### config.mk
export PLATFORM = ihp-sg13g2
export DESIGN_NAME = memory_control
export DESIGN_NICKNAME = d
export VERILOG_FILES = /design/src/rtl/cpu_types_pkg.sv /design/src/rtl/memory_control.sv
export SDC_FILE = /design/constraint.sdc
export NUM_CORES = 1
export LEC_CHECK = 0
export BUFFER_PORTS_ARGS = -buffer_cell sg13g2_buf_1
export CAP_MARGIN = 20
export CORE_AREA = 20 20 107 110
export DETAILED_ROUTE_END_ITERATION = 7
export DIE_AREA = 0 0 127 130
export PLACE_DENSITY_LB_ADDON = 0.12
export SETUP_SLACK_MARGIN = 0.15
export SYNTH_ARGS = -nofsm -noshare
export SYNTH_HDL_FRONTEND = slang
export SYNTH_SLANG_ARGS = --single-unit
### constraint.sdc
create_clock -name CLK -period 1.1 [get_ports CLK]
set_input_delay 0.055 -clock CLK [delete_from_list [all_inputs] [get_ports CLK]]
set_output_delay 0.055 -clock CLK [all_outputs]
set_load 0.02 [all_outputs]
### src/rtl/cpu_types_pkg.sv
// Shared CPU datapath types: memory word and the RAM status encoding.
package cpu_types_pkg;

   typedef logic [31:0] word_t;

   typedef enum logic [1:0] {
      FREE   = 2'd0,
      BUSY   = 2'd1,
      ACCESS = 2'd2,
      ERROR  = 2'd3
   } ramstate_t;

endpackage

### src/rtl/memory_control.sv
// Single-port RAM arbiter between icache and dcache: dcache has priority, but a
// waiting icache is forced through after STARVE_LIMIT consecutive dcache grants.
module memory_control
   import cpu_types_pkg::*;
#(
   parameter int STARVE_LIMIT = 4
)
(
   input  logic      CLK,
   input  logic      nRST,
   input  logic      iREN,
   input  word_t     iaddr,
   input  logic      dREN,
   input  logic      dWEN,
   input  word_t     daddr,
   input  word_t     dstore,
   output logic      iwait,
   output logic      dwait,
   output word_t     iload,
   output word_t     dload,
   output logic      ramREN,
   output logic      ramWEN,
   output word_t     ramaddr,
   output word_t     ramstore,
   input  word_t     ramload,
   input  ramstate_t ramstate
);

   typedef enum logic [1:0] {
      IDLE   = 2'd0,
      DSERVE = 2'd1,
      ISERVE = 2'd2
   } state_t;

   localparam logic [2:0] LIMIT = 3'(STARVE_LIMIT);

   state_t     state_r;
   state_t     next_s;
   logic [2:0] grant_cnt_r;
   logic       dreq_s;
   logic       d_done_s;
   logic       i_done_s;

   assign iload = ramload;
   assign dload = ramload;

   // FSM state and starvation counter
   always_ff @(posedge CLK or negedge nRST) begin
      if (!nRST) begin
         state_r     <= IDLE;
         grant_cnt_r <= 3'd0;
      end else begin
         state_r <= next_s;
         if (!iREN) begin
            grant_cnt_r <= 3'd0;
         end else if (i_done_s) begin
            grant_cnt_r <= 3'd0;
         end else if (d_done_s && (grant_cnt_r != 3'd7)) begin
            grant_cnt_r <= grant_cnt_r + 3'd1;
         end else begin
            grant_cnt_r <= grant_cnt_r;
         end
      end
   end

   // Next-state decode and RAM-side / wait outputs
   always_comb begin
      next_s   = state_r;
      ramREN   = 1'b0;
      ramWEN   = 1'b0;
      ramaddr  = 32'd0;
      ramstore = 32'd0;
      iwait    = 1'b1;
      dwait    = 1'b1;
      d_done_s = 1'b0;
      i_done_s = 1'b0;
      dreq_s   = dREN | dWEN;

      case (state_r)
         IDLE: begin
            if (iREN && (grant_cnt_r == LIMIT)) begin
               next_s = ISERVE;
            end else if (dreq_s) begin
               next_s = DSERVE;
            end else if (iREN) begin
               next_s = ISERVE;
            end else begin
               next_s = IDLE;
            end
         end
         DSERVE: begin
            // a withdrawn request releases the RAM without a wait pulse
            if (!dreq_s) begin
               next_s = IDLE;
            end else begin
               ramaddr  = daddr;
               ramstore = dstore;
               ramWEN   = dWEN;
               ramREN   = dREN & ~dWEN;
               if (ramstate == ACCESS) begin
                  dwait    = 1'b0;
                  d_done_s = 1'b1;
                  next_s   = IDLE;
               end else begin
                  next_s = DSERVE;
               end
            end
         end
         ISERVE: begin
            if (!iREN) begin
               next_s = IDLE;
            end else begin
               ramaddr = iaddr;
               ramREN  = 1'b1;
               if (ramstate == ACCESS) begin
                  iwait    = 1'b0;
                  i_done_s = 1'b1;
                  next_s   = IDLE;
               end else begin
                  next_s = ISERVE;
               end
            end
         end
         default: begin
            next_s = IDLE;
         end
      endcase
   end

endmodule

# After elaboration in Yosys (flattened, before gate mapping)
# Index checks and enable logic that the tools add are counted.
# Widths: inputs -> output; s select.
op_classes:
  n_addsub: 1
  eq_ne: 6
  muxes: 31
  n_bitwise: 3
  reduce_logical: 3
ops:
  columns: ["operator", "count"]
  rows:
  - ["$mux 32", 4]
  - ["$pmux 32 s2", 1]
  - ["$mux 1", 16]
  - ["$mux 2", 5]
  - ["$mux 3", 3]
  - ["$pmux 2 s3", 1]
  - ["$eq 2x2->1 const B", 2]
  - ["$add 3x1->3 const B", 1]
  - ["$eq 3x3->1 const B", 1]
  - ["$ne 3x1->1 const B", 1]
  - ["$ne 3x3->1 const B", 1]
  - ["$eq 2x1->1 const B", 1]
  - ["$logic_and 1x1->1", 2]
  - ["$logic_not 2->1", 1]
  - ["$pmux 1 s2", 1]
  - ["$and 1x1->1", 1]
  - ["$not 1->1", 1]
  - ["$or 1x1->1", 1]
word_totals:
  reg_bits: 5
  inputBits: 135
  out_inout_bits: 132
  elab_cells: 46

# Depth between registers and ports, before layout
# Gate-level depths: netlist (run 1).
logic_depth:
  word_depth: 8
  depth_mapped: 6
  depth_no_buf: 4

# Worst setup path after synthesis (run 1)
# OpenSTA, ideal clock, no wires.
synth_timing:
  path_type: "reg-to-reg"
  startpoint: "reg state_r[1]"
  endpoint: "reg grant_cnt_r[1]"
  setup_time_ps: 118
  arrival_ps: 710
  t_required_ps: 982
  slack_ps: 272
  stages_incl_launch_ff: 5
  n_path_buf: 0
  period_less_slack_ps: 828
  cell_sequence: "dfrbpq_1 -> nand2b_2 -> nor3_1 -> mux2_1 -> nor2b_1"
synth_between:
  elab_chain_cells: 4
  elab_cells_between_ends: 8
  classes_between: "3 x eq/ne; 4 x mux; 1 x reduce/logical"
synth_lines:
  columns: ["item", "line", "source"]
  rows:
  - ["start, declared", "memory_control.sv:37", "state_t state_r;"]
  - ["start signal, assigned", "memory_control.sv:53", "state_r <= next_s;"]
  - ["$eq 2x1->1 / $eq 2x2->1 (equally long branches)", "memory_control.sv:79", "case (state_r)"]
  - ["$mux 1", "memory_control.sv:79", null]
  - ["$logic_and 1x1->1 / $mux 3 (equally long branches)", "memory_control.sv:58, memory_control.sv:56", null]
  - ["$ne 3x1->1 (no line) / $mux 3 (equally long branches)", null, null]
  - ["end signal, assigned", "memory_control.sv:59", "grant_cnt_r <= grant_cnt_r + 3'd1;"]
  - ["end signal, assigned", "memory_control.sv:61", "grant_cnt_r <= grant_cnt_r;"]
  - ["end, declared", "memory_control.sv:39", "logic [2:0] grant_cnt_r;"]
# Parallel ways exist; a longest one is shown, timed or not.
# A chain may end at the register's enable or synchronous reset.

# Final worst setup path (run 1)
layout_timing:
  startpoint: "reg state_r[1]"
  endpoint: "out ramaddr[5]"
layout_between:
  elab_chain_cells: 2
  elab_cells_between_ends: 3
  classes_between: "2 x eq/ne; 1 x mux"
layout_lines:
  columns: ["item", "line", "source"]
  rows:
  - ["$eq 2x2->1 / $eq 2x1->1 (equally long branches)", "memory_control.sv:79", null]
  - ["$pmux 32 s2 *", "memory_control.sv:79", null]
  - ["end, declared", "memory_control.sv:23", "output word_t ramaddr,"]
# Every way passes the cells marked *; elsewhere a longest branch is shown, timed or not.

==> impl_results.md, run 1 <==
* Reg power frac at 18.1%
* CTS tree: done
* Antenna violations before repair at 0
* Grt ovf at 0
* Switching Fraction at 31.0%
* Worst slew pin tran at 0.280 ns
* Post-DP HPWL at 7720 um
* DRT iter0 DRCs at 75
* DRT Metal2 WL at 5500 um
* Critical path's largest stage delay at 0.18 ns
* Worst skew pair latency at 0.16 ns
* Peak supply drop at 4.43 mV
* First-pass GRT wire length at 13,000 um
* Number of hold buffers added after CTS at 0
* Top Usage Layer GRT: Metal2
* Worst setup margin at 0.0367 ns
* Post-synthesis register bit count at 5
* R2R setup slack at 0.07 ns
* Via count at 1,652
* Die width at 127 um
* Worst Hold End: dload[5]
* RSZ-0062 raised after global routing: yes
* Routed wl Metal4 at 120 um
* Metal4 GRT Util at 0.195%
* CP required at 1.04 ns
* Net Switching at 0.446 mW
* CTS H-tree lvls at 1
* DRC at 0
* Row count at 23
* Ports at 267
* Utilization after layout at 58.5%
* Origin of the critical flop-to-flop path: state_r[1]
* Clock power share at 10.4%
* Initial Utilization at 26.2%
* Buffers added on ports at 170
* Antenna Nets Post-Route at 0
* Minimum clock period at 1.06 ns
* Leak at 260 nW
* RR Endpoint: grant_cnt_r[0]
* Die H at 130 um
* Mean area per synthesized cell at 9.38 sq um
* Setup WS pre-CTS at -0.0375 ns
* Yosys cell types at 20
* Layout overhead on the synthesized area at 123%
* Overall die area at 16,500 sq um
* Top cells by count, synth: buf_1 (67), inv_1 (36), and2_1 (33)
* Metal3 WL post-DR at 4380 um
* DR WL/cell at 29.2 um
* Cells after synthesis at 210
* Post-synthesis cell area at 1970 sq um
* Most area-hungry cell type in the Yosys netlist: buf_1
* Critical path type: reg -> out
* Most frequent cell after synthesis: buf_1
* Crit-path max FO at 5
* Max-Cap Viols at 0
* Max frequency at 941 MHz
* Dpl cell area at 2810 sq um
* N_taps at 0
* Ranking of synthesized cells by area: buf_1 (25%), a22oi_1 (18%), and2_1 (15%)
* Final Hold Viols at 0
* GPL Wtd Cong at 0.601
* PwrDens at 327 nW/um^2
* Via density per instance at 4.82
* Antenna diodes at 0
* Core area at 7510 sq um
* Clock net sink count at 5
* Combinational power share at 71.5%
* Register area share after synthesis at 12.4%
* Max Clock Skew at 0.000442 ns
* Max-slew headroom at 88.9%
* Initial DRT Pass Iterations at 4
* Fin area at 4400 sq um
* Hold path cells at 0
* Ys Warns at 1
* R2r worst-path depth at 8
* Number of global-route vias before repair at 1,692
* Status: complete, no violations
* Crit-path cells: nand2b_2 -> nor2_2 -> buf_8 -> buf_16 -> buf_16 -> a22oi_1 -> inv_2 -> buf_8
* Setup Viol. Count Final at 0
* Metal3 Track Usage GR at 11.0%
* Fraction of layout cells with a size suffix above 1 at 32.4%
* Clock Path Buffers at 2
* Top FF cell, synth: dfrbpq_1
* Kind of end point of the critical path: primary output
* Yosys top cell area share at 24.7%
* Tot GR Track Use at 7.23%
* Max-fanout violation count at 0
* Critical hold path startpoint: ramload[5]
* GR Util Metal2 at 18.5%
* Root Driver: buf_4
* Slew Viols, Final at 0
* Final TNS setup at 0 ns
* Syn Nets at 345
* Pint at 0.991 mW
* DRT Wirelength at 10000 um
* Worst-path clk slew at 0.03 ns
* Largest net degree at the start of global routing at 9
* Crit path DAT at 1.01 ns
* Fin nets at 479
* Final cycle utilization of the critical path at 96.7%
* Num CTS Buffers at 3
* Hold Path Class: in -> out
* Slowest CP cell: dfrbpq_2
* CP startpoint kind: register
-- worst max-delay path: cells and delay by family (launching register included) --
kind | cells | cell delay (ns)
flops | 1 | 0.18
buf+inv | 5 | 0.40
simple gates | 2 | 0.13
compound gates | 1 | 0.14
-- how the worst max path moves through the flow --
stage          startpoint             end  slack [ns]  cells past startpoint
2_1_floorplan  state_r[1]  grant_cnt_r[1]        0.27                      4
3_3_place_gp   state_r[1]     ramaddr[30]        0.09                      7
3_5_place_dp   state_r[1]     ramaddr[10]       -0.04                      8
4_1_cts        state_r[1]     ramaddr[30]        0.05                      8
5_1_grt        state_r[1]      ramaddr[5]       -0.03                      8
6_report       state_r[1]      ramaddr[5]        0.04                      8
-- per-layer routing --
metal | part of all wire [%] | vias up
Metal5 | 0 | -
Metal4 | 1.2 | 0
Metal3 | 44 | 27
Metal2 | 55 | 753
Metal1 | - | 872
-- state kept, by name, indices dropped and copies added (netlist names) --
signal and count:
grant_cnt_r 3, state_r 2
-- metrics by stage --
stage               cells  hold slack, ns  total power [mW]
floorplan             210           0.152             0.660
global placement      323           0.110             0.782
detailed placement    325           0.110             0.785
CTS                   336           0.106              1.23
global route          343           0.110              1.50
finish                343           0.110              1.44
-- final cells by class --
type                    instances  area [sq um]
clock inverters                 1          5.44
clock buffers                   3          43.5
flip-flops and latches          5           249
multi-input cells              94           960
fillers                       407          3120
inverters                      36           201
repair buffers                204          2940
-- power by group through the flow --
| stage | registers, mW | logic, mW | clock network [mW] |
|---|---|---|---|
| global placement | 0.261 | 0.522 | 0 |
| finish | 0.260 | 1.03 | 0.149 |
| floorplan | 0.260 | 0.400 | 0 |
| detailed placement | 0.261 | 0.524 | 0 |
| global route | 0.261 | 1.08 | 0.160 |
| CTS | 0.260 | 0.818 | 0.152 |
-- layout by cell type, fill, tap and decap left out --
master / count
nand2_2: 1
nor2_2: 1
nor3_1: 1
buf_8: 69
or2_1: 1
mux2_1: 1
dfrbpq_1: 3
and2_2: 6
buf_16: 8
nand3b_1: 2
nor2b_2: 1
nand2b_2: 1
nand2_1: 5
buf_1: 113
and4_1: 1
inv_2: 3
buf_2: 14
buf_4: 3
nor2_1: 4
nor3_2: 2
inv_1: 34
and2_1: 27
a221oi_1: 1
a22oi_1: 32
dfrbpq_2: 2
nor2b_1: 3
o21ai_1: 1
a21oi_1: 3
-- cells by family (layout without fill, tap and decap cells) --
| group | after synthesis | after routing | share of synthesized area [%] |
|---|---|---|---|
| AOI/OAI and AO/OA | 37 | 37 | 20.2 |
| DFF | 5 | 5 | 12.4 |
| muxes | 1 | 1 | 0.921 |
| buffers and inverters | 111 | 244 | 40.5 |
| and+or+nand+nor | 56 | 56 | 25.9 |
-- what timing repair did --
action                     4_1_cts  5_1_grt
setup buffers                    7        7
resized for setup              132       51
pin swaps                       34       20
setup endpoints to repair       66       68
Note: power is estimated with default switching activity, not from simulation.
==> run 2: changes to the inputs <==
- PLACE_DENSITY: not set -> 0.81
- PLACE_DENSITY_LB_ADDON: 0.12 -> not set
==> run 2 against run 1 <==
Total power fell by 5.8%. Maximum frequency rose by 3.1%. Worst hold slack is essentially flat. Sequential power about the same. Critical path depth down 1. Non-clock buffer count down 3. Global-route usage about the same. Sequential cell count is the same. Via count up 0.85%. First-iteration DRC count rose by 37%. Wire length is 2.7% lower. Largest power group unchanged.
==> impl_results.md, run 2 (synthesis results as in run 1) <==
* DRT Wirelength at 9730 um
* Antenna Nets Post-Route at 0
* Register area at 247 sq um
* GPL Wtd Cong at 0.621
* Max-Cap Viols at 0
* Peak supply drop at 5.65 mV
* Fillers at 431
* R2r worst-path depth at 7
* Critical hold path startpoint: ramload[1]
* Slowest CP cell: dfrbpq_1
* Slew Viols, Final at 0
* DRT iter0 DRCs at 103
* Via density per instance at 4.90
* Bufs and invs on worst path at 4
* RSZ-0062 raised after global routing: yes
* Hold Path Class: in -> out
* Critical path type: reg -> out
* RR Endpoint: grant_cnt_r[0]
* Leak at 266 nW
* CTS tree: done
* Worst skew pair latency at 0.16 ns
* Max Clock Skew at 0.00456 ns
* Max-slew headroom at 87.9%
* Fin nets at 476
* Overall die area at 16,500 sq um
* N_taps at 0
* Row count at 23
* Initial Utilization at 26.2%
* Antenna violations before repair at 0
* Hold path cells at 0
* Max frequency at 969 MHz
* Clock Path Buffers at 2
* Initial DRT Pass Iterations at 4
* Kind of end point of the critical path: primary output
* Area of the multi-input gates at 963 sq um
* Critical path's largest stage delay at 0.17 ns
* Most common cell after layout, fill and taps aside: buf_1
* Worst slew pin tran at 0.303 ns
* First-pass GRT wire length at 13,000 um
* Die width at 127 um
* Family with the most delay on the worst path: buffers and inverters
* Max-fanout violation count at 0
* Largest register FFs at 3
* Layout overhead on the synthesized area at 109%
* Via count at 1,666
* DR WL/cell at 28.6 um
* Fraction of layout cells with a size suffix above 1 at 31.8%
* Ports at 267
* Number of global-route vias before repair at 1,611
* Minimum clock period at 1.03 ns
* Worst-path clk slew at 0.03 ns
* Largest net degree at the start of global routing at 9
* Reg with most FFs: grant_cnt_r
* Crit path DAT at 0.98 ns
* CP required at 1.04 ns
* Worst Hold End: iload[1]
* Die H at 130 um
* Antenna diodes at 0
* Status: complete, no violations
* Utilization after layout at 54.9%
* Grt ovf at 0
* Num CTS Buffers at 3
* DRC at 0
* R2R setup slack at 0.15 ns
* PwrDens at 328 nW/um^2
* Core area at 7510 sq um
* Clock net sink count at 5
* Final cycle utilization of the critical path at 93.8%
* Root Driver: buf_4
* Buffers added on ports at 170
* Worst setup startpoint: state_r[1]
* Final Hold Viols at 0
* Setup Viol. Count Final at 0
* Design Power at 1.35 mW
* Post-DP HPWL at 7550 um
* Largest regs: grant_cnt_r (3), state_r (2)
* Tot GR Track Use at 7.24%
* Crit-path max FO at 8
* Most frequent cells in the layout: buf_1 (111), buf_8 (56), inv_1 (36)
* Number of hold buffers added after CTS at 0
* CP startpoint kind: register
* CTS H-tree lvls at 1
* Origin of the critical flop-to-flop path: state_r[1]
* Crit-path cells: nand2b_2 -> nor2_2 -> buf_8 -> buf_16 -> buf_16 -> and2_2 -> buf_8
[run 2: final cells by class]
| cell class | instances | area share [%] |
|---|---|---|
| clock buffers | 3 | 1.06 |
| clock inverters | 1 | 0.132 |
| inverters | 36 | 4.88 |
| multi-input cells | 94 | 23.4 |
| flip-flops and latches | 5 | 5.98 |
| repair buffers | 201 | 64.6 |
[run 2: where the power goes]
| group | internal (mW) | switching [mW] |
|---|---|---|
| clock | 0.102 | 0.0531 |
| sequential | 0.255 | 0.00523 |
| combinational | 0.556 | 0.383 |
[run 2: routing by layer]
layer,track usage (%),up-vias,wire (um)
Metal1,-,864,-
Metal2,18.8,756,5350
Metal3,10.9,46,4150
Metal4,0.167,0,229
Metal5,0,-,0
[run 2: per-stage QoR]
stage                     std cells  TNS [ns]  area, sq um  setup WS [ns]  hold WS [ns]
final                           340         0         4120         0.0683         0.110
after global routing            340  -0.00531         4120       -0.00531         0.110
after CTS                       332         0         3680         0.0721        0.0989
after detailed placement        324         0         2780          0.107         0.110
after global placement          324         0         2780          0.130         0.110
after floorplan                 210         0         1970          0.272         0.152
[run 2: worst max-delay path by stage]
| stage | to | slack (ns) | depth (start not counted) |
|---|---|---|---|
| global placement | grant_cnt_r[0] | 0.13 | 6 |
| floorplan | grant_cnt_r[1] | 0.27 | 4 |
| detailed placement | grant_cnt_r[0] | 0.11 | 6 |
| global route | ramaddr[10] | -0.005 | 7 |
| finish | ramstore[17] | 0.07 | 7 |
| CTS | ramaddr[2] | 0.07 | 7 |
[run 2: timing repair]
item                                    4_1_cts  5_1_grt
endpoints found under the setup margin       68       69
gates resized for setup                     125       44
pin swaps                                    30       17
setup buffers                                 4        8
[run 2: worst reg2reg max path: stages, from the launching register on]
cell and delay [ns]:
dfrbpq_1 0.17, nand2b_2 0.11, nor2_2 0.10, buf_8 0.13, buf_16 0.08, buf_8 0.06, and4_1 0.15, nor3_2 0.03
==> run 3: changes to the inputs <==
- PLACE_DENSITY: 0.81 -> 0.79
- clock period: 1.1 -> 1.15 ns (I/O delays scaled with it)
==> run 3 against run 2 <==
Register-to-register slack about the same. Critical endpoint is now ramaddr[31]. Cell count is 0.88% lower. Non-clock buffer count is 3 lower. Wire length decreased by 2.8%. Core utilization decreased by 1.8 points. Via count shrank 4.0%. Largest power group unchanged. Global-route usage decreased by 0.20 points. Sequential power is 4% lower.
==> impl_results.md, run 3 (synthesis results as in run 1) <==
* Clock power share at 11.7%
* Crit path DAT at 1.01 ns
* DRC at 0
* Pint at 0.842 mW
* Minimum clock period at 1.07 ns
* Via density per instance at 4.75
* Top cell by count, worst path: buf_8
* Largest register FFs at 3
* Via count at 1,600
* Initial Utilization at 26.2%
* Max Clock Skew at 0.000816 ns
* Fin area at 3990 sq um
* Tot GR Track Use at 7.04%
* Clock Path Buffers at 2
* First-pass GRT wire length at 12,700 um
* Largest net degree at the start of global routing at 9
* Max-Cap Viols at 0
* Critical path's largest stage delay at 0.19 ns
* Post-DP HPWL at 7770 um
* Dpl cell area at 2790 sq um
* Layout overhead on the synthesized area at 102%
* Reg power frac at 19.9%
* Buffers added on ports at 170
* Die H at 130 um
* R2r worst-path depth at 6
* Num CTS Buffers at 3
* Most frequent cells in the layout: buf_1 (113), buf_8 (55), inv_1 (37)
* Worst-path clk slew at 0.03 ns
* Grt ovf at 0
* Origin of the critical flop-to-flop path: state_r[1]
* RR Endpoint: grant_cnt_r[1]
* Setup Viol. Count Final at 0
* Number of global-route vias before repair at 1,604
* Hold_ws at 0.0910 ns
* Worst skew pair latency at 0.16 ns
* Hold Path Class: in -> reg
* Overall die area at 16,500 sq um
* Final TNS setup at 0 ns
* Status: complete, no violations
* CP required at 1.09 ns
* Fin nets at 473
* Slowest CP cell: dfrbpq_2
* Peak supply drop at 2.98 mV
* Antenna violations before repair at 0
* Leak at 272 nW
* Max frequency at 937 MHz
* PwrDens at 314 nW/um^2
* Placed cell count at 324
* DR WL/cell at 28.1 um
* Antenna Nets Post-Route at 0
* Slew Viols, Final at 0
* Row count at 23
* N_taps at 0
* Crit-path cells: nand2b_2 -> nor2_2 -> buf_8 -> buf_16 -> a22oi_1 -> inv_1 -> buf_8
* Final cycle utilization of the critical path at 92.9%
* Number of hold buffers added after CTS at 0
* Worst Hold End: grant_cnt_r[1]
* GPL Wtd Cong at 0.616
* Reg with most FFs: grant_cnt_r
* Critical hold path startpoint: iREN
* Crit-path max FO at 8
* Initial DRT Pass Iterations at 4
* Combinational power share at 68.4%
* Fraction of layout cells with a size suffix above 1 at 30.9%
* Root Driver: buf_4
* R2R setup slack at 0.14 ns
* CP startpoint kind: register
* Final Non-Filler Cells at 337
* CTS tree: done
* Final Hold Viols at 0
* Most common cell after layout, fill and taps aside: buf_1
* Core area at 7510 sq um
* Die width at 127 um
* Ports at 267
* DRT iter0 DRCs at 83
* RSZ-0062 raised after global routing: yes
* Largest regs: grant_cnt_r (3), state_r (2)
* Worst slew pin tran at 0.279 ns
* Critical path type: reg -> out
* Max-fanout violation count at 0
* CTS H-tree lvls at 1
* Hold path cells at 3
* Max-slew headroom at 88.9%
* Antenna diodes at 0
* Net Switching at 0.409 mW
* DRT Wirelength at 9460 um
* Switching Fraction at 32.7%
* Clock net sink count at 5
* Kind of end point of the critical path: primary output
## run 3: changes by cell type in the layout (fill, tap and decap cells not counted), moves of 2 or more
cell	previous run	this run
and2_1	27	23
and2_2	6	10
buf_1	111	113
buf_16	6	4
nor3_1	1	3
nor3_2	2	0
## run 3: worst max-delay path by stage
stage                                end        from  cells after the start
after global routing         ramaddr[31]  state_r[1]                      7
after floorplan           grant_cnt_r[1]  state_r[1]                      4
after global placement        ramaddr[4]  state_r[1]                      7
after detailed placement     ramaddr[16]  state_r[1]                      7
after CTS                    ramaddr[31]  state_r[1]                      7
final                        ramaddr[31]  state_r[1]                      7
## run 3: area by class of cell
cell class / instances / area (sq um)
Clock buffer: 3 / 43.5
Clock inverter: 1 / 5.44
Fill cell: 433 / 3530
Inverter: 36 / 196
Multi-Input combinational cell: 94 / 953
Sequential cell: 5 / 249
Timing Repair Buffer: 198 / 2540
## run 3: stage by stage
step,utilization [%],setup WS (ns),total power [mW]
after floorplan,-,0.322,0.631
after global placement,37.2,0.141,0.734
after detailed placement,37.2,0.0844,0.743
after CTS,48.1,0.109,1.14
after global routing,53.1,0.0328,1.30
final,53.1,0.0822,1.25
## run 3: repair_timing
action                                  4_1_cts  5_1_grt
resized for setup                           122       38
pin swaps                                    25       19
setup buffers                                 6        3
endpoints found under the setup margin       64       67
## run 3: power by group through the flow
stage | combinational, mW | clock, mW | sequential (mW)
final | 0.856 | 0.147 | 0.249
after global routing | 0.900 | 0.154 | 0.250
after CTS | 0.743 | 0.147 | 0.249
after detailed placement | 0.494 | 0 | 0.249
after global placement | 0.485 | 0 | 0.249
after floorplan | 0.383 | 0 | 0.248
## run 3: per-layer routing
layer	GRT usage, %	routed length, um	part of all wire, %	vias to the layer above
Metal3	10.5	4090	43	40
Metal2	18.3	5110	54	695
Metal1	-	-	-	865
Metal5	0	0	0	-
Metal4	0.278	267	2.8	0
## run 3: critical path, delay by kind of cell, from the launching register on
family / cells / cell delay, ns
flip-flops: 1 / 0.19
AND/OR/NAND/NOR: 2 / 0.22
buffers and inverters: 4 / 0.36
AO/OA/AOI/OAI: 1 / 0.08
